## config.mk

```make
export PLATFORM = ihp-sg13g2
export DESIGN_NAME = fpu_cvt_arb_flat
export DESIGN_NICKNAME = d
export VERILOG_FILES = /design/src/rtl/fpu_cvt_arb_pkg.sv /design/src/rtl/fpu_cvt_arb_if.sv /design/src/rtl/fpu_cvt_retq.sv /design/src/rtl/fpu_cvt_arb.sv /design/src/flat_wrapper.sv
export SDC_FILE = /design/constraint.sdc
export NUM_CORES = 1
export LEC_CHECK = 0
export BUFFER_PORTS_ARGS = -buffer_cell sg13g2_buf_1
export CELL_PAD_IN_SITES_DETAIL_PLACEMENT = 0
export CELL_PAD_IN_SITES_GLOBAL_PLACEMENT = 1
export CORE_MARGIN = 20
export CORE_UTILIZATION = 50
export DETAILED_ROUTE_END_ITERATION = 8
export PLACE_DENSITY_LB_ADDON = 0.1
export SYNTH_ARGS = -nofsm -noshare
export SYNTH_HDL_FRONTEND = slang
export SYNTH_SLANG_ARGS = --single-unit
```

## constraint.sdc

```tcl
create_clock -name clk -period 3.1 [get_ports clk]
set_clock_uncertainty 0.2 [all_clocks]
set_input_delay 0.155 -clock clk [delete_from_list [all_inputs] [get_ports clk]]
set_output_delay 0.155 -clock clk [all_outputs]
set_load 0.02 [all_outputs]
```

## src/rtl/fpu_cvt_arb_pkg.sv

```systemverilog
// fpu_cvt_arb_pkg: shared FP convert constants, defaults, return entry type and lane helpers
package fpu_cvt_arb_pkg;
  localparam logic [7:0] fop_pcvtD = 8'h3c;
  localparam logic [7:0] fop_pcvtS = 8'h3d;
  localparam int LAT_DEF = 2;
  localparam int DEPTH_DEF = 4;
  localparam int TAGW_DEF = 9;
  localparam int DATAW = 68;
  typedef struct packed {
    logic [1:0]          lane;
    logic [TAGW_DEF-1:0] tag;
    logic [DATAW-1:0]    data;
    logic                alt;
  } ret_entry_t;
  function automatic logic [1:0] lane_next(input logic [1:0] l);
    return (l == 2'd2) ? 2'd0 : l + 2'd1;
  endfunction
  function automatic logic [2:0] lane_oh(input logic [1:0] l);
    return 3'b001 << l;
  endfunction
endpackage

```

## src/rtl/fpu_cvt_arb_if.sv

```systemverilog
// fpu_cvt_arb_if: issue-lane, converter and writeback signals of the shared convert pipe
interface fpu_cvt_arb_if import fpu_cvt_arb_pkg::*; #(parameter int TAGW = TAGW_DEF) ();
  logic                flush;
  logic [2:0]          req_valid;
  logic [2:0]          req_ready;
  logic [2:0]          req_dbl;
  logic [3*DATAW-1:0]  req_data;
  logic [3*TAGW-1:0]   req_tag;
  logic                cvt_en;
  logic [DATAW-1:0]    cvt_A;
  logic                cvt_isDBL;
  logic                cvt_is32b;
  logic [DATAW-1:0]    cvt_res;
  logic                cvt_alt;
  logic [2:0]          ret_valid;
  logic [DATAW-1:0]    ret_data;
  logic [TAGW-1:0]     ret_tag;
  logic                ret_alt;
  logic [2:0]          ret_accept;
  logic                busy;
  modport master (
    output flush, req_valid, req_dbl, req_data, req_tag, cvt_res, cvt_alt, ret_accept,
    input  req_ready, cvt_en, cvt_A, cvt_isDBL, cvt_is32b, ret_valid, ret_data, ret_tag, ret_alt, busy
  );
  modport slave (
    input  flush, req_valid, req_dbl, req_data, req_tag, cvt_res, cvt_alt, ret_accept,
    output req_ready, cvt_en, cvt_A, cvt_isDBL, cvt_is32b, ret_valid, ret_data, ret_tag, ret_alt, busy
  );
endinterface

```

## src/rtl/fpu_cvt_retq.sv

```systemverilog
// fpu_cvt_retq: shifting sync FIFO whose head always sits in entry 0 so dout comes straight from a register
module fpu_cvt_retq #(
  parameter int DEPTH = 4,
  parameter int W = 80
) (
  input  logic                         clk,
  input  logic                         rst,
  input  logic                         clr,
  input  logic                         push,
  input  logic [W-1:0]                 din,
  input  logic                         pop,
  output logic [W-1:0]                 dout,
  output logic [$clog2(DEPTH+1)-1:0]   count,
  output logic                         full,
  output logic                         empty
);
  localparam int CW = $clog2(DEPTH + 1);
  localparam int AW = DEPTH > 1 ? $clog2(DEPTH) : 1;
  logic [W-1:0] mem [DEPTH];
  logic [W-1:0] mem_n [DEPTH];
  logic [AW-1:0] wr_idx;
  assign wr_idx = AW'(count - CW'(pop));
  assign full = count == CW'(DEPTH);
  assign empty = count == '0;
  assign dout = mem[0];
  always_comb begin
    mem_n = mem;
    if (pop) for (int i = 0; i < DEPTH - 1; i++) mem_n[i] = mem[i + 1];
    if (push) mem_n[wr_idx] = din;
  end
  always_ff @(posedge clk) begin
    if (rst) begin
      count <= '0;
      for (int i = 0; i < DEPTH; i++) mem[i] <= '0;
    end else if (clr) begin
      count <= '0;
    end else begin
      count <= count + CW'(push) - CW'(pop);
      mem <= mem_n;
    end
  end
endmodule

```

## src/rtl/fpu_cvt_arb.sv

```systemverilog
// fpu_cvt_arb: round-robin arbiter, credit tracker and in-order result return for the shared FP-to-int convert pipe
module fpu_cvt_arb import fpu_cvt_arb_pkg::*; #(
  parameter int LAT = LAT_DEF,
  parameter int DEPTH = DEPTH_DEF,
  parameter int TAGW = TAGW_DEF
) (
  input logic          clk,
  input logic          rst,
  fpu_cvt_arb_if.slave io
);
  localparam int CW = $clog2(DEPTH + 1);
  localparam int EW = 2 + TAGW + DATAW + 1;
  typedef struct packed {
    logic [1:0]       lane;
    logic [TAGW-1:0]  tag;
    logic [DATAW-1:0] data;
    logic             alt;
  } ent_t;
  typedef struct packed {
    logic            v;
    logic [1:0]      lane;
    logic [TAGW-1:0] tag;
  } stg_t;
  logic [1:0] rr, c1, c2, win;
  logic [CW-1:0] cnt, q_cnt;
  logic allow, grant, push, pop, q_full, q_empty, dbl_q;
  logic [DATAW-1:0] a_q, win_data;
  logic [TAGW-1:0] win_tag;
  stg_t s0, tail;
  ent_t head;
  always_comb begin
    c1 = lane_next(rr);
    c2 = lane_next(c1);
    win = io.req_valid[rr] ? rr : io.req_valid[c1] ? c1 : c2;
    allow = !rst && !io.flush && cnt < CW'(DEPTH);
    grant = allow && |io.req_valid;
    win_data = win == 2'd0 ? io.req_data[67:0] : win == 2'd1 ? io.req_data[135:68] : io.req_data[203:136];
    win_tag = win == 2'd0 ? io.req_tag[TAGW-1:0] : win == 2'd1 ? io.req_tag[2*TAGW-1:TAGW] : io.req_tag[3*TAGW-1:2*TAGW];
    s0 = {grant, win, win_tag};
  end
  assign io.req_ready = grant ? lane_oh(win) : 3'b000;
  assign io.cvt_en = grant;
  assign io.cvt_A = grant ? win_data : a_q;
  assign io.cvt_isDBL = grant ? io.req_dbl[win] : dbl_q;
  assign io.cvt_is32b = !io.cvt_isDBL;
  assign io.busy = cnt != '0;
  always_ff @(posedge clk) begin
    if (rst) begin
      rr <= 2'd0;
      cnt <= '0;
      a_q <= '0;
      dbl_q <= 1'b0;
    end else begin
      if (grant) begin
        rr <= lane_next(win);
        a_q <= win_data;
        dbl_q <= io.req_dbl[win];
      end
      cnt <= io.flush ? '0 : cnt + CW'(grant) - CW'(pop);
    end
  end
  // stage 0 is the issue cycle itself; registered stages carry the op until the converter result lines up
  if (LAT == 1) begin : g_direct
    assign tail = s0;
  end else begin : g_pipe
    stg_t pq [LAT-1];
    always_ff @(posedge clk) begin
      if (rst || io.flush) begin
        for (int i = 0; i < LAT - 1; i++) pq[i] <= '0;
      end else begin
        pq[0] <= s0;
        for (int i = 1; i < LAT - 1; i++) pq[i] <= pq[i-1];
      end
    end
    assign tail = pq[LAT-2];
  end
  assign push = tail.v;
  assign pop = !q_empty && io.ret_accept[head.lane];
  fpu_cvt_retq #(.DEPTH(DEPTH), .W(EW)) u_retq (
    .clk(clk),
    .rst(rst),
    .clr(io.flush),
    .push(push),
    .din({tail.lane, tail.tag, io.cvt_res, io.cvt_alt}),
    .pop(pop),
    .dout(head),
    .count(q_cnt),
    .full(q_full),
    .empty(q_empty)
  );
  assign io.ret_valid = q_empty ? 3'b000 : lane_oh(head.lane);
  assign io.ret_data = head.data;
  assign io.ret_tag = head.tag;
  assign io.ret_alt = head.alt;
  // credits cover every buffered entry, so the queue can never be asked to overfill
  assert property (@(posedge clk) disable iff (rst) !(push && q_full && !pop));
  assert property (@(posedge clk) disable iff (rst) q_cnt <= cnt);
endmodule

```

## src/flat_wrapper.sv

```systemverilog
// flat-port wrapper written by rule: the top's interface ports become plain ports
module fpu_cvt_arb_flat import fpu_cvt_arb_pkg::*;
#(
  parameter int LAT = LAT_DEF,
  parameter int DEPTH = DEPTH_DEF,
  parameter int TAGW = TAGW_DEF
)
  (clk, rst, io_flush, io_req_valid, io_req_dbl, io_req_data, io_req_tag, io_cvt_res, io_cvt_alt, io_ret_accept, io_req_ready, io_cvt_en, io_cvt_A, io_cvt_isDBL, io_cvt_is32b, io_ret_valid, io_ret_data, io_ret_tag, io_ret_alt, io_busy);
  fpu_cvt_arb_if #(.TAGW(TAGW)) io_i ();
  input logic clk;
  input logic rst;
  input wire logic [$bits(io_i.flush)-1:0] io_flush;
  input wire logic [$bits(io_i.req_valid)-1:0] io_req_valid;
  input wire logic [$bits(io_i.req_dbl)-1:0] io_req_dbl;
  input wire logic [$bits(io_i.req_data)-1:0] io_req_data;
  input wire logic [$bits(io_i.req_tag)-1:0] io_req_tag;
  input wire logic [$bits(io_i.cvt_res)-1:0] io_cvt_res;
  input wire logic [$bits(io_i.cvt_alt)-1:0] io_cvt_alt;
  input wire logic [$bits(io_i.ret_accept)-1:0] io_ret_accept;
  output wire logic [$bits(io_i.req_ready)-1:0] io_req_ready;
  output wire logic [$bits(io_i.cvt_en)-1:0] io_cvt_en;
  output wire logic [$bits(io_i.cvt_A)-1:0] io_cvt_A;
  output wire logic [$bits(io_i.cvt_isDBL)-1:0] io_cvt_isDBL;
  output wire logic [$bits(io_i.cvt_is32b)-1:0] io_cvt_is32b;
  output wire logic [$bits(io_i.ret_valid)-1:0] io_ret_valid;
  output wire logic [$bits(io_i.ret_data)-1:0] io_ret_data;
  output wire logic [$bits(io_i.ret_tag)-1:0] io_ret_tag;
  output wire logic [$bits(io_i.ret_alt)-1:0] io_ret_alt;
  output wire logic [$bits(io_i.busy)-1:0] io_busy;
  assign io_i.flush = io_flush;
  assign io_i.req_valid = io_req_valid;
  assign io_i.req_dbl = io_req_dbl;
  assign io_i.req_data = io_req_data;
  assign io_i.req_tag = io_req_tag;
  assign io_i.cvt_res = io_cvt_res;
  assign io_i.cvt_alt = io_cvt_alt;
  assign io_i.ret_accept = io_ret_accept;
  assign io_req_ready = io_i.req_ready;
  assign io_cvt_en = io_i.cvt_en;
  assign io_cvt_A = io_i.cvt_A;
  assign io_cvt_isDBL = io_i.cvt_isDBL;
  assign io_cvt_is32b = io_i.cvt_is32b;
  assign io_ret_valid = io_i.ret_valid;
  assign io_ret_data = io_i.ret_data;
  assign io_ret_tag = io_i.ret_tag;
  assign io_ret_alt = io_i.ret_alt;
  assign io_busy = io_i.busy;
  fpu_cvt_arb #(.LAT(LAT), .DEPTH(DEPTH), .TAGW(TAGW)) u_core (.clk(clk), .rst(rst), .io(io_i));
endmodule
```

# Yosys cells after proc, flatten, opt, wreduce, memory -nomap -nowiden
# Memory sizes are Yosys's and may differ from the RTL's.
# Index checks and enable logic that the tools add are counted.
word_totals:
  mem_bits_rw: 12
  input_bits: 312
  regBits: 397
  out_inout_bits: 156
  n_memories: 1
  wordCells: 81
mem_list:
  columns: ["memory", "depth", "word_bits", "read_ports", "rd_clocked_by_memory_dff", "wr", "line_no", "text"]
  rows:
  - ["u_core.g_pipe.pq", 1, 12, 1, 0, 1, "fpu_cvt_arb.sv:66", "stg_t pq [LAT-1];"]
classes:
  shift: 2
  eq_ne: 4
  n_reduce_logical: 17
  mux: 31
  order_cmp: 7
  add_sub_neg: 8
  bitwise: 2
op_table:
  columns: ["cell", "count"]
  rows:
  - ["$bwmux 320", 1]
  - ["$mux 320", 1]
  - ["$mux 240", 1]
  - ["$mux 68", 3]
  - ["$demux 80 s2", 1]
  - ["$mux 80", 1]
  - ["$mux 9", 2]
  - ["$lt 2x3->1 const B", 4]
  - ["$mux 12", 1]
  - ["$reduce_or 12->1", 1]
  - ["$mux 2", 5]
  - ["$mux 1", 9]
  - ["$bmux 1 s2", 4]
  - ["$add 2x1->2 const B", 3]
  - ["$add 3x1->3", 2]
  - ["$eq 2x2->1 const B", 3]
  - ["$mux 3", 2]
  - ["$shl 1x2->3 const A", 2]
  - ["$sub 3x1->3", 2]
  - ["$logic_and 1x1->1", 5]
  - ["$logic_not 1->1", 4]
  - ["$ge 3x3->1 const B", 1]
  - ["$logic_not 3->1", 1]
  - ["$lt 3x1->1 const B", 1]
  - ["11 further kinds", 11]

# Depth between registers and ports, before layout
# Gate-level depths: netlist (run 1).
logic_depth:
  word_depth: 11
  mapped_depth: 10
  ltp_nobuf: 6

# Modules after synthesis
# A second synthesis (run 1) with hierarchy kept.
unflattened:
  cells_unflattened: 2500
  hier_area_um2: 42542.4
modules_own_cells:
  columns: ["module", "area_each_um2", "instances", "cells_per_inst", "seq_area_each_um2"]
  rows:
  - ["fpu_cvt_retq", 32140.1, 1, 1827, 15823.4]
  - ["fpu_cvt_arb", 10402.3, 1, 673, 4213.0]

# Worst setup path before layout (run 1)
# No wires, ideal clock.
synth_timing:
  kind: "register to register"
  from: "register u_core.u_retq.mem (netlist bit u_core.u_retq.dout[78])"
  to: "register u_core.u_retq.mem[160] (netlist name)"
  n_path_buf: 5
  setup_ns: 0.124
  stages_incl_launch_ff: 11
  synth_period_minus_slack_ns: 1.543
  required_time_ns: 2.776
  path_slack_ns: 1.557
  t_arrival_ns: 1.219
  path_cell_list: "dfrbpq_1 > buf_8 > mux2_2 > mux2_1 > buf_8 > buf_16 > o21ai_1 > buf_8 > buf_16 > nor2b_2 > nor4_2"
synth_between:
  elab_chain_len: 11
  word_cells_on_any_way: 13
  classes_between: "add/sub: 1; order compare: 2; mux: 7; bitwise: 1; reduce/logical: 2"
synth_rtl:
  columns: ["item", "line_no", "text"]
  rows:
  - ["start, declared", "fpu_cvt_retq.sv:19", "logic [W-1:0] mem [DEPTH];"]
  - ["start signal, assigned", "fpu_cvt_retq.sv:39", "mem <= mem_n;"]
  - ["$bmux 1 s2 (*)", "fpu_cvt_arb.sv:78", "assign pop = !q_empty && io.ret_accept[head.lane];"]
  - ["$mux 1 (implied by the code) (*)", "fpu_cvt_arb.sv:78", null]
  - ["$logic_and 1x1->1 (*)", "fpu_cvt_arb.sv:78", null]
  - ["$sub 2x1->2", "fpu_cvt_retq.sv:22", "assign wr_idx = AW'(count - CW'(pop));"]
  - ["$not 2->3 (implied by the code)", "fpu_cvt_retq.sv:29", "if (push) mem_n[wr_idx] = din;"]
  - ["$ge 3x3->1 (implied by the code) / $lt 3x1->1 (equally long branches)", "fpu_cvt_retq.sv:29", null]
  - ["$logic_and 1x1->1 (implied by the code)", "fpu_cvt_retq.sv:29", null]
  - ["$mux 80 (implied by the code)", "fpu_cvt_retq.sv:29", null]
  - ["$demux 80 s2", "fpu_cvt_retq.sv:29", null]
  - ["$bwmux 320", "fpu_cvt_retq.sv:29", null]
  - ["$mux 320 (*)", "fpu_cvt_retq.sv:29", null]
# Mark *: on every way between the ends. The rest lies on a longest branch, timed or not. The select of a mux whose other input is x is not followed.
# A chain may end at the register's enable or synchronous reset.

# Worst setup path after layout (run 1)
layout_timing:
  from: "register u_core.rr[0]"
  to: "register u_core.a_q[21]"
layout_between:
  elab_chain_len: 10
  word_cells_on_any_way: 17
  classes_between: "add/sub: 2; eq/ne: 3; mux: 11; reduce/logical: 1"
layout_rtl:
  columns: ["item", "line_no", "text"]
  rows:
  - ["start, declared", "fpu_cvt_arb.sv:24", "logic [1:0] rr, c1, c2, win;"]
  - ["start signal, assigned", "fpu_cvt_arb.sv:55", "rr <= lane_next(win);"]
  - ["$add 2x1->2 / $eq 2x2->1 (equally long branches)", "fpu_cvt_arb_pkg.sv:16", "return (l == 2'd2) ? 2'd0 : l + 2'd1;"]
  - ["$mux 2", "fpu_cvt_arb_pkg.sv:16", null]
  - ["$add 2x1->2, or another cell as far along", "fpu_cvt_arb_pkg.sv:16", null]
  - ["$mux 2 / $mux 1 (equally long branches)", "fpu_cvt_arb_pkg.sv:16, fpu_cvt_arb.sv:34", null]
  - ["$mux 2", "fpu_cvt_arb.sv:34", "win = io.req_valid[rr] ? rr : io.req_valid[c1] ? c1 : c2;"]
  - ["$mux 2 (*)", "fpu_cvt_arb.sv:34", null]
  - ["$eq 2x1->1", "fpu_cvt_arb.sv:37", "win_data = win == 2'd0 ? io.req_data[67:0] : win == 2'd1 ? io.req_data[135:68] : io.req_data[203:136];"]
  - ["$mux 68", "fpu_cvt_arb.sv:37", null]
  - ["$mux 68 (*)", "fpu_cvt_arb.sv:37", null]
  - ["$mux 68 (*)", null, null]
  - ["end signal, assigned", "fpu_cvt_arb.sv:56", "a_q <= win_data;"]
  - ["end, declared", "fpu_cvt_arb.sv:27", "logic [DATAW-1:0] a_q, win_data;"]
# Marks and branches as above.

==> results of run 1 <==
report_power, final:
part | total, mW | switching [mW] | internal (mW)
Combinational | 1.65 | 0.914 | 0.731
Sequential | 7.52 | 0.0881 | 7.44
Clock | 4.72 | 1.62 | 3.09
Total | 13.9 | 2.62 | 11.3
synthesized netlist by cell type (12+ instances only):
cell type  number  area (um^2)
a21o_1         86         1090
a221oi_1      161         2340
a22oi_1       137         1490
and2_1        154         1400
buf_1         192         1390
buf_16         17          771
buf_2          58          526
buf_4          39          566
buf_8          60         1420
dfrbpq_1      409        20000
inv_1         170          925
mux2_1         85         1540
nand2_1        12         87.1
nand2b_1       83          753
nand3b_1       72          914
nor2_1        116          842
nor2b_1       228         2070
nor2b_2        83         1050
nor3_1         94          853
nor4_2         81         1760
o21ai_1       457         4150
flip-flops by register name, indices dropped and copies added (netlist names):
register / flops
u_core.cnt: 3
u_core.a_q: 68
u_core.g_pipe.pq: 12
u_core.u_retq.dout: 80
u_core.u_retq.mem: 240
u_core.rr: 2
u_core.dbl_q: 1
u_core.u_retq.count: 3
worst register-to-register path, stage delays in order, from the launching register on:
cell and delay [ns]:
dfrbpq_1 0.24, inv_1 0.08, a21oi_2 0.17, buf_2 0.17, buf_1 0.15, buf_1 0.20
buf_1 0.20, buf_1 0.19, nand3b_1 0.12, o21ai_1 0.08, dlygate4sd3_1 0.43, o21ai_1 0.07
dlygate4sd3_1 0.39
metal layers:
metal	up-vias	track usage (%)	share of wire, %
Metal5	-	0	0.045
Metal4	4	0.356	3.4
Metal3	533	20.7	48
Metal2	10988	27.8	49
Metal1	12310	-	-
final cells by class:
type / instances / share of cell area, %
flip-flops and latches: 409 / 34.3
inverters: 172 / 1.61
repair buffers: 1133 / 18.3
clock inverters: 1 / 0.00931
tie cells: 409 / 5.08
multi-input cells: 1891 / 35.6
clock buffers: 66 / 5.12
repair_timing:
action                     4_1_cts  5_1_grt
setup endpoints to repair        0        1
resized for setup                0        1
hold buffers                   260        0
hold endpoints to repair       278        0
cells by family after synthesis:
family | synth area share (%)
AND/OR/NAND/NOR | 21.7
AO/OA/AOI/OAI | 19.7
buffers and inverters | 12.1
flip-flops | 43.1
multiplexers | 3.36
XOR/XNOR | 0.0625
other | 0.0156
final timing paths:
path,to
worst max-delay path,u_core.a_q[21]
worst min-delay path,u_core.a_q[5]
worst max register to register,u_core.a_q[21]
worst min register to register,u_core.u_retq.dout[52]
==> flow_metrics.env, run 1 <==
export IMPL_status="completed"
export IMPL_critPathLaunchType="flop"
export IMPL_n_tap_cell=0
export IMPL_diodes=0
export IMPL_hold_ws_ns=0.0369
export IMPL_die_h_um=345
export IMPL_grt_max_degree=9
export IMPL_ir_worst_vdd_mv=6.85
export IMPL_drive_above_1_share_pct=6.54
export IMPL_grt_use_total_pct=12.0
export IMPL_ys_seq_area_share_pct=43.1
export IMPL_wl_per_cell_um=27.4
export IMPL_dp_hpwl_um=90100
export IMPL_synth_seq_cells=409
export IMPL_grt_overflow=0
export IMPL_min_from="io_req_data[141]"
export IMPL_drv_fanout=0
export IMPL_clk_latency_ns=0.29
export IMPL_cp_required_ns=3.07
export IMPL_p_total_mw=13.9
export IMPL_holdPathStages=3
export IMPL_portBuffers=467
export IMPL_dr_wl_metal3_um=53600
export IMPL_metal2Wirelength_um=54600
export IMPL_gp_congestion=0.636
export IMPL_drt_iter0_markers=1440
export IMPL_core_area_um2=90900
export IMPL_cts_setup_buffers=0
export IMPL_dp_slack_ns=0.761
export IMPL_worst_ep_arrival_time_ns=2.78
export IMPL_finalHoldViolCount=0
export IMPL_vias=23835
export IMPL_utilization_pct=64.3
export IMPL_cts_root_buf="buf_16"
export IMPL_crit_path_end_kind="flop"
export IMPL_nFillCells=4659
export IMPL_ys_warn_count=1
export IMPL_synth_avg_cell_area_um2=16.4
export IMPL_start_util_pct=51.1
export IMPL_grt_pass1_wl_um=171000
export IMPL_die_x_um=345
export IMPL_power_density_nw_per_um2=238
export IMPL_path_cells="inv_1, a21oi_2, buf_2, buf_1, buf_1, buf_1, buf_1, nand3b_1, o21ai_1, dlygate4sd3_1, o21ai_1, dlygate4sd3_1"
export IMPL_postSynthCellCount=2839
export IMPL_syn_cell_area_um2=46500
export IMPL_dp_cells=3754
export IMPL_slowest_delay_ns=0.43
export IMPL_cts_tree="built"
export IMPL_clkTransAtPathRegs_ns=0.03
export IMPL_dpl_cell_area_um2=51200
export IMPL_setup_ws_ns=0.289
export IMPL_startpoint="u_core.rr[0]"
export IMPL_fin_crit_ns=2.81
export IMPL_critPathSlowestCell="dlygate4sd3_1"
export IMPL_max_slew_margin_pct=76.3
export IMPL_numCtsBuffers=61
export IMPL_clock_sinks=409
export IMPL_final_antenna_net_count=0
export IMPL_grt_pass1_vias=24681
export IMPL_final_cell_mix="buf_1, o21ai_1, dfrbpq_1, tiehi, dlygate4sd3_1"
export IMPL_cp_buffers_inverters=8
export IMPL_layout_nets=4389
export IMPL_worstMarginPinSlew_ns=0.594
export IMPL_path_depth=12
export IMPL_synth_cell_type_count=40
export IMPL_cpMostUsedCell="buf_1"
export IMPL_r2r_start="u_core.rr[0]"
export IMPL_route_metal4_wl_um=3760
export IMPL_cp_max_fo=8
export IMPL_seq_area_um2=20000
export IMPL_final_setup_tns_ns=0
export IMPL_fin_crit_sh_pct=90.7
export IMPL_synthFlopType="dfrbpq_1"
export IMPL_routed_wl_um=112000
export IMPL_drc=0
export IMPL_io_pins=468
export IMPL_detail_route_first_pass_iterations=7
export IMPL_fmax_mhz=356
export IMPL_final_setup_viol_count=0
export IMPL_slew_violations=0
export IMPL_rsz0062_at_grt="no"
export IMPL_area_growth_pct=25.8
export IMPL_critical_path_top_delay_family="buffers and inverters"
export IMPL_worstRegToRegCells=12
export IMPL_htree_num_levels=3
export IMPL_final_cells=4081
export IMPL_reg2reg_slack_ns=0.29
export IMPL_hold_path_class="in -> reg"
export IMPL_path_class="reg -> reg"
export IMPL_dieArea_um2=119000
export IMPL_cts_buffer_depth=3
export IMPL_final_common_cell="buf_1"
export IMPL_antenna_found_initial=0
export IMPL_placementRows=79
export IMPL_p_leak_nw=2390
export IMPL_detail_route_vias_per_cell=5.84
export IMPL_postLayoutCellArea_um2=58400
export IMPL_maxCapViolCount=0
export IMPL_multiInputGateArea_um2=20800
Power figures use the tool's default switching activity.
==> inputs of run 2 (changes only) <==
--- a/config.mk
+++ b/config.mk
@@ -9,9 +9,11 @@
 export CELL_PAD_IN_SITES_DETAIL_PLACEMENT = 0
 export CELL_PAD_IN_SITES_GLOBAL_PLACEMENT = 1
 export CORE_MARGIN = 20
-export CORE_UTILIZATION = 50
+export CORE_UTILIZATION = 49
 export DETAILED_ROUTE_END_ITERATION = 8
+export GPL_TIMING_DRIVEN = 0
 export PLACE_DENSITY_LB_ADDON = 0.1
 export SYNTH_ARGS = -nofsm -noshare
 export SYNTH_HDL_FRONTEND = slang
+export SYNTH_HIERARCHICAL = 1
 export SYNTH_SLANG_ARGS = --single-unit
==> constraint.sdc (replaced) <==
create_clock -name clk -period 3.1 [get_ports clk]
set_clock_uncertainty 0.2 [all_clocks]
set_input_delay 0.155 -clock clk [delete_from_list [all_inputs] [get_ports clk]]
set_output_delay 0.155 -clock clk [all_outputs]
set_load 0.005 [all_outputs]
==> run 2 against run 1 <==
  * Clock power about the same
  * Combinational power up 2%
  * Routed wire length grew 5.6%
  * Critical path type unchanged
  * Largest power group unchanged
  * Critical endpoint is now u_core/u_retq/mem[153]
==> flow_metrics.env, run 2 <==
export IMPL_detail_route_first_pass_iterations=5
export IMPL_postSynthCellCount=2499
export IMPL_nFillCells=4206
export IMPL_dp_cells=3592
export IMPL_final_cells=3895
export IMPL_final_common_cell="buf_1"
export IMPL_syn_cell_area_um2=42500
export IMPL_final_setup_viol_count=0
export IMPL_clkTransAtPathRegs_ns=0.03
export IMPL_die_h_um=335
export IMPL_power_density_nw_per_um2=245
export IMPL_dp_hpwl_um=93600
export IMPL_hold_path_class="in -> reg"
export IMPL_final_cell_mix="buf_1, dfrbpq_1, tiehi"
export IMPL_crit_path_end_kind="flop"
export IMPL_diodes=0
export IMPL_largest_register="u_core/u_retq/mem"
export IMPL_placementRows=77
export IMPL_maxCapViolCount=0
export IMPL_fin_crit_sh_pct=91.1
export IMPL_rsz0062_at_grt="no"
export IMPL_clock_sinks=409
export IMPL_largest_reg_flops=240
export IMPL_antenna_found_initial=0
export IMPL_max_slew_margin_pct=84.8
export IMPL_drive_above_1_share_pct=7.91
export IMPL_r2r_start="u_core/u_retq/count[0]"
export IMPL_cts_root_buf="buf_16"
export IMPL_critPathLaunchType="flop"
export IMPL_finalHoldViolCount=0
export IMPL_dieArea_um2=112000
export IMPL_drv_fanout=0
export IMPL_fin_crit_ns=2.82
export IMPL_core_area_um2=85600
export IMPL_n_tap_cell=0
export IMPL_vias=23121
export IMPL_worstRegToRegCells=19
export IMPL_final_antenna_net_count=0
export IMPL_numCtsBuffers=61
export IMPL_slew_violations=0
export IMPL_worstMarginPinSlew_ns=0.382
export IMPL_fmax_mhz=354
export IMPL_grt_use_total_pct=13.5
export IMPL_area_growth_pct=34.7
export IMPL_drc=0
export IMPL_cp_required_ns=3.05
export IMPL_setup_ws_ns=0.277
export IMPL_dpl_cell_area_um2=50500
export IMPL_drt_iter0_markers=1668
export IMPL_cp_max_fo=8
export IMPL_hold_ws_ns=0.0390
export IMPL_grt_overflow=0
export IMPL_htree_num_levels=3
export IMPL_regToRegEndpoint="u_core/u_retq/mem[153]"
export IMPL_wl_per_cell_um=30.4
export IMPL_dp_slack_ns=-0.000140
export IMPL_ys_warn_count=5
export IMPL_detail_route_vias_per_cell=5.94
export IMPL_grt_pass1_wl_um=175000
export IMPL_postLayoutCellArea_um2=57300
export IMPL_cts_tree="built"
export IMPL_cts_buffer_depth=3
export IMPL_reg2reg_slack_ns=0.28
export IMPL_io_pins=468
export IMPL_clk_latency_ns=0.29
export IMPL_multiInputGateArea_um2=16800
export IMPL_startpoint="u_core/u_retq/count[0]"
export IMPL_start_util_pct=49.7
export IMPL_synth_avg_cell_area_um2=17.0
export IMPL_seq_area_um2=20000
export IMPL_portBuffers=466
export IMPL_p_leak_nw=2170
export IMPL_routed_wl_um=118000
export IMPL_die_x_um=335
export IMPL_status="completed"
export IMPL_gp_congestion=0.614
export IMPL_ir_worst_vdd_mv=4.74
export IMPL_path_class="reg -> reg"
export IMPL_grt_max_degree=11
export IMPL_layout_nets=4203
export IMPL_final_setup_tns_ns=0
export IMPL_worstSetupEndpoint="u_core/u_retq/mem[153]"
export IMPL_worst_ep_arrival_time_ns=2.77
export IMPL_grt_pass1_vias=23486
run 2: worst min path at each step:
stage,cells past startpoint,startpoint,slack (ns),end
final,3,io_req_data[73],0.04,u_core/a_q[5]
after global routing,3,io_req_data[73],0.01,u_core/a_q[5]
after CTS,3,io_req_data[73],0.002,u_core/a_q[5]
after detailed placement,2,u_core/u_retq/dout[31],0.09,u_core/u_retq/dout[31]
after global placement,2,u_core/u_retq/mem[231],0.09,u_core/u_retq/mem[231]
after floorplan,2,io_req_tag[9],0.07,u_core/g_pipe.pq[0][0]
run 2: power breakdown:
group,internal (mW),switching [mW],total [mW]
Combinational,0.749,0.940,1.69
Sequential,7.52,0.0820,7.60
Clock,3.09,1.63,4.72
Total,11.4,2.65,14.0
run 2: routing by layer:
layer / up-vias / wire length (um) / GRT usage (%) / share of wire, %
Metal1: 11548 / - / - / -
Metal2: 10642 / 59800 / 33.4 / 51
Metal3: 920 / 51400 / 21.2 / 43
Metal4: 11 / 7060 / 0.899 / 6.0
Metal5: - / 84 / 0 / 0.071
run 2: final cells by class:
type                    instances  share of cell area, %
inverters                     257                   2.45
tie cells                     409                   5.18
plain buffers                 330                   7.52
clock buffers                  66                   5.23
flip-flops and latches        409                   35.0
repair buffers                922                   15.3
multi-input cells            1501                   29.3
clock inverters                 1                0.00950
run 2: stage by stage:
| stage | utilization (%) | total power [mW] |
|---|---|---|
| 2_1_floorplan | - | 8.46 |
| 3_3_place_gp | 57.1 | 8.99 |
| 4_1_cts | 66.8 | 14.0 |
| 3_5_place_dp | 58.9 | 9.10 |
| 5_1_grt | 66.9 | 14.4 |
| 6_report | 66.9 | 14.0 |
run 2: worst max-delay path: stages (launching register included):
cell	delay, ns
dfrbpq_1	0.18
buf_8	0.08
buf_16	0.07
buf_1	0.14
nor3_2	0.22
a21oi_1	0.08
o21ai_1	0.05
buf_1	0.25
inv_1	0.08
buf_4	0.09
buf_8	0.07
buf_1	0.14
nor2_2	0.10
buf_8	0.11
buf_8	0.08
buf_1	0.19
buf_8	0.13
buf_1	0.17
a221oi_1	0.13
nor3_1	0.12
run 2: repair_timing:
action	CTS	global route
hold buffers	231	0
setup endpoints to repair	6	9
hold endpoints to repair	348	0
cloned	0	0
setup buffers	0	0
resized for setup	1	1
==> inputs of run 3 (changes only) <==
--- a/config.mk
+++ b/config.mk
@@ -9,11 +9,10 @@
 export CELL_PAD_IN_SITES_DETAIL_PLACEMENT = 0
 export CELL_PAD_IN_SITES_GLOBAL_PLACEMENT = 1
 export CORE_MARGIN = 20
-export CORE_UTILIZATION = 49
+export CORE_UTILIZATION = 50
 export DETAILED_ROUTE_END_ITERATION = 8
 export GPL_TIMING_DRIVEN = 0
 export PLACE_DENSITY_LB_ADDON = 0.1
 export SYNTH_ARGS = -nofsm -noshare
 export SYNTH_HDL_FRONTEND = slang
-export SYNTH_HIERARCHICAL = 1
 export SYNTH_SLANG_ARGS = --single-unit
==> run 3 against run 2 <==
  * Sequential share of layout area shrank 2.7 points
  * Largest power group unchanged
  * Combinational power grew 5%
  * Routed wire length grew 9.5%
  * First-iteration DRC count shrank 1.4%
  * Critical path type is now in -> out
  * Core utilization grew 1.4 points
==> flow_metrics.env, run 3 (synthesis gave the netlist of run 1 again) <==
export IMPL_cts_buffer_depth=3
export IMPL_detail_route_vias_per_cell=5.88
export IMPL_cts_root_buf="buf_16"
export IMPL_io_pins=468
export IMPL_clkTransAtPathRegs_ns=0.02
export IMPL_start_util_pct=51.1
export IMPL_hold_path_class="reg -> reg"
export IMPL_diodes=0
export IMPL_placementRows=79
export IMPL_antenna_found_initial=0
export IMPL_detail_route_first_pass_iterations=5
export IMPL_cp_max_fo=8
export IMPL_drt_iter0_markers=1644
export IMPL_grt_pass1_wl_um=192000
export IMPL_maxCapViolCount=0
export IMPL_portBuffers=463
export IMPL_drive_above_1_share_pct=9.62
export IMPL_min_from="u_core.u_retq.dout[27]"
export IMPL_grt_pass1_vias=25928
export IMPL_htree_num_levels=3
export IMPL_layout_nets=4612
export IMPL_n_tap_cell=0
export IMPL_dp_hpwl_um=102000
export IMPL_holdPathEnd="u_core.u_retq.dout[27]"
export IMPL_grt_use_total_pct=13.9
export IMPL_routed_wl_um=129000
export IMPL_cts_tree="built"
export IMPL_finalHoldViolCount=0
export IMPL_holdPathStages=2
export IMPL_regToRegEndpoint="u_core.a_q[56]"
export IMPL_largest_register="u_core.u_retq.mem"
export IMPL_status="completed"
export IMPL_grt_max_degree=11
export IMPL_drv_fanout=0
export IMPL_clock_sinks=409
export IMPL_grt_overflow=0
export IMPL_max_slew_margin_pct=80.1
export IMPL_core_area_um2=90900
export IMPL_cp_required_ns=2.74
export IMPL_worstMarginPinSlew_ns=0.499
export IMPL_vias=25323
export IMPL_final_common_cell="buf_1"
export IMPL_drc=0
export IMPL_numCtsBuffers=61
export IMPL_clk_latency_ns=0.29
export IMPL_rsz0062_at_grt="no"
export IMPL_p_leak_nw=2250
export IMPL_fin_crit_sh_pct=85.6
export IMPL_final_setup_viol_count=0
export IMPL_worst_ep_arrival_time_ns=2.30
export IMPL_fmax_mhz=377
export IMPL_fin_crit_ns=2.65
export IMPL_largest_reg_flops=240
export IMPL_power_density_nw_per_um2=226
export IMPL_gp_congestion=0.635
export IMPL_ir_worst_vdd_mv=5.01
export IMPL_die_x_um=345
export IMPL_hold_ws_ns=0.0941
export IMPL_dieArea_um2=119000
export IMPL_path_class="in -> out"
export IMPL_die_h_um=345
export IMPL_critPathLaunchType="input pin"
export IMPL_crit_path_end_kind="primary output"
export IMPL_area_growth_pct=33.5
export IMPL_final_cell_mix="buf_1, o21ai_1, dfrbpq_1, tiehi, dlygate4sd3_1"
export IMPL_final_antenna_net_count=0
export IMPL_final_setup_tns_ns=0
export IMPL_reg2reg_slack_ns=0.48
export IMPL_r2r_start="u_core.rr[0]"
export IMPL_wl_per_cell_um=30.1
export IMPL_worstRegToRegCells=13
export IMPL_slew_violations=0
[run 3: cell types whose count changed in the layout (fill, tap and decap cells not counted), moves of 89 or more]
cell | previous run | this run
nor3_1 | 183 | 94
nor2b_1 | 83 | 228
a221oi_1 | 291 | 161
and2_1 | 6 | 154
nor2_1 | 298 | 116
a21oi_1 | 125 | 9
o21ai_1 | 21 | 457
[run 3: routing by layer]
| metal | GRT usage, % | wire length [um] |
|---|---|---|
| Metal2 | 33.1 | 63900 |
| Metal4 | 0.784 | 6360 |
| Metal3 | 22.7 | 59100 |
| Metal5 | 0.0520 | 146 |
[run 3: how the worst max path moves through the flow]
stage / startpoint / to / slack (ns) / depth (start not counted)
after floorplan: u_core.u_retq.dout[78] / u_core.u_retq.mem[160] / 1.56 / 10
after global placement: io_req_valid[2] / io_cvt_A[8] / 1.34 / 10
after detailed placement: u_core.g_pipe.pq[0][11] / u_core.u_retq.mem[218] / 0.60 / 12
after CTS: rst / io_cvt_A[62] / 0.44 / 15
after global routing: rst / io_cvt_A[61] / 0.27 / 15
final: rst / io_cvt_A[59] / 0.45 / 15
[run 3: critical path, stage by stage]
cell,delay [ns]
dlygate4sd3_1,0.37
buf_2,0.13
nor3_2,0.06
nand2_1,0.05
buf_4,0.09
buf_1,0.24
inv_4,0.12
nand2_1,0.06
buf_4,0.11
buf_4,0.11
buf_1,0.24
buf_8,0.15
buf_1,0.19
o21ai_1,0.12
buf_1,0.10
[run 3: layout make-up]
type | instances | area [um^2]
plain buffers | 366 | 4670
flip-flops and latches | 409 | 20000
multi-input cells | 1891 | 20800
repair buffers | 990 | 9630
clock inverters | 1 | 5.44
clock buffers | 66 | 2990
inverters | 172 | 943
fillers | 4433 | 28800
tie cells | 409 | 2970
[run 3: metrics by stage]
stage | power, mW | util, % | setup slack [ns] | cell area (um^2) | std cells
after floorplan | 8.41 | - | 1.56 | 49400 | 3247
after global placement | 8.89 | 58.1 | 1.34 | 52800 | 3710
after detailed placement | 9.00 | 60.1 | 0.603 | 54600 | 3964
after CTS | 14.0 | 68.3 | 0.440 | 62000 | 4300
after global routing | 14.4 | 68.3 | 0.271 | 62100 | 4304
final | 14.0 | 68.3 | 0.445 | 62100 | 4304
[run 3: timing repair]
item | 4_1_cts | 5_1_grt
gates resized for setup | 0 | 0
setup buffers | 0 | 0
hold buffers | 269 | 0
hold endpoints to repair | 290 | 0
[run 3: where the power goes]
part	internal [mW]	total (mW)	switching, mW
registers	7.44	7.51	0.0794
clock network	3.09	4.75	1.66
logic	0.865	1.77	0.904
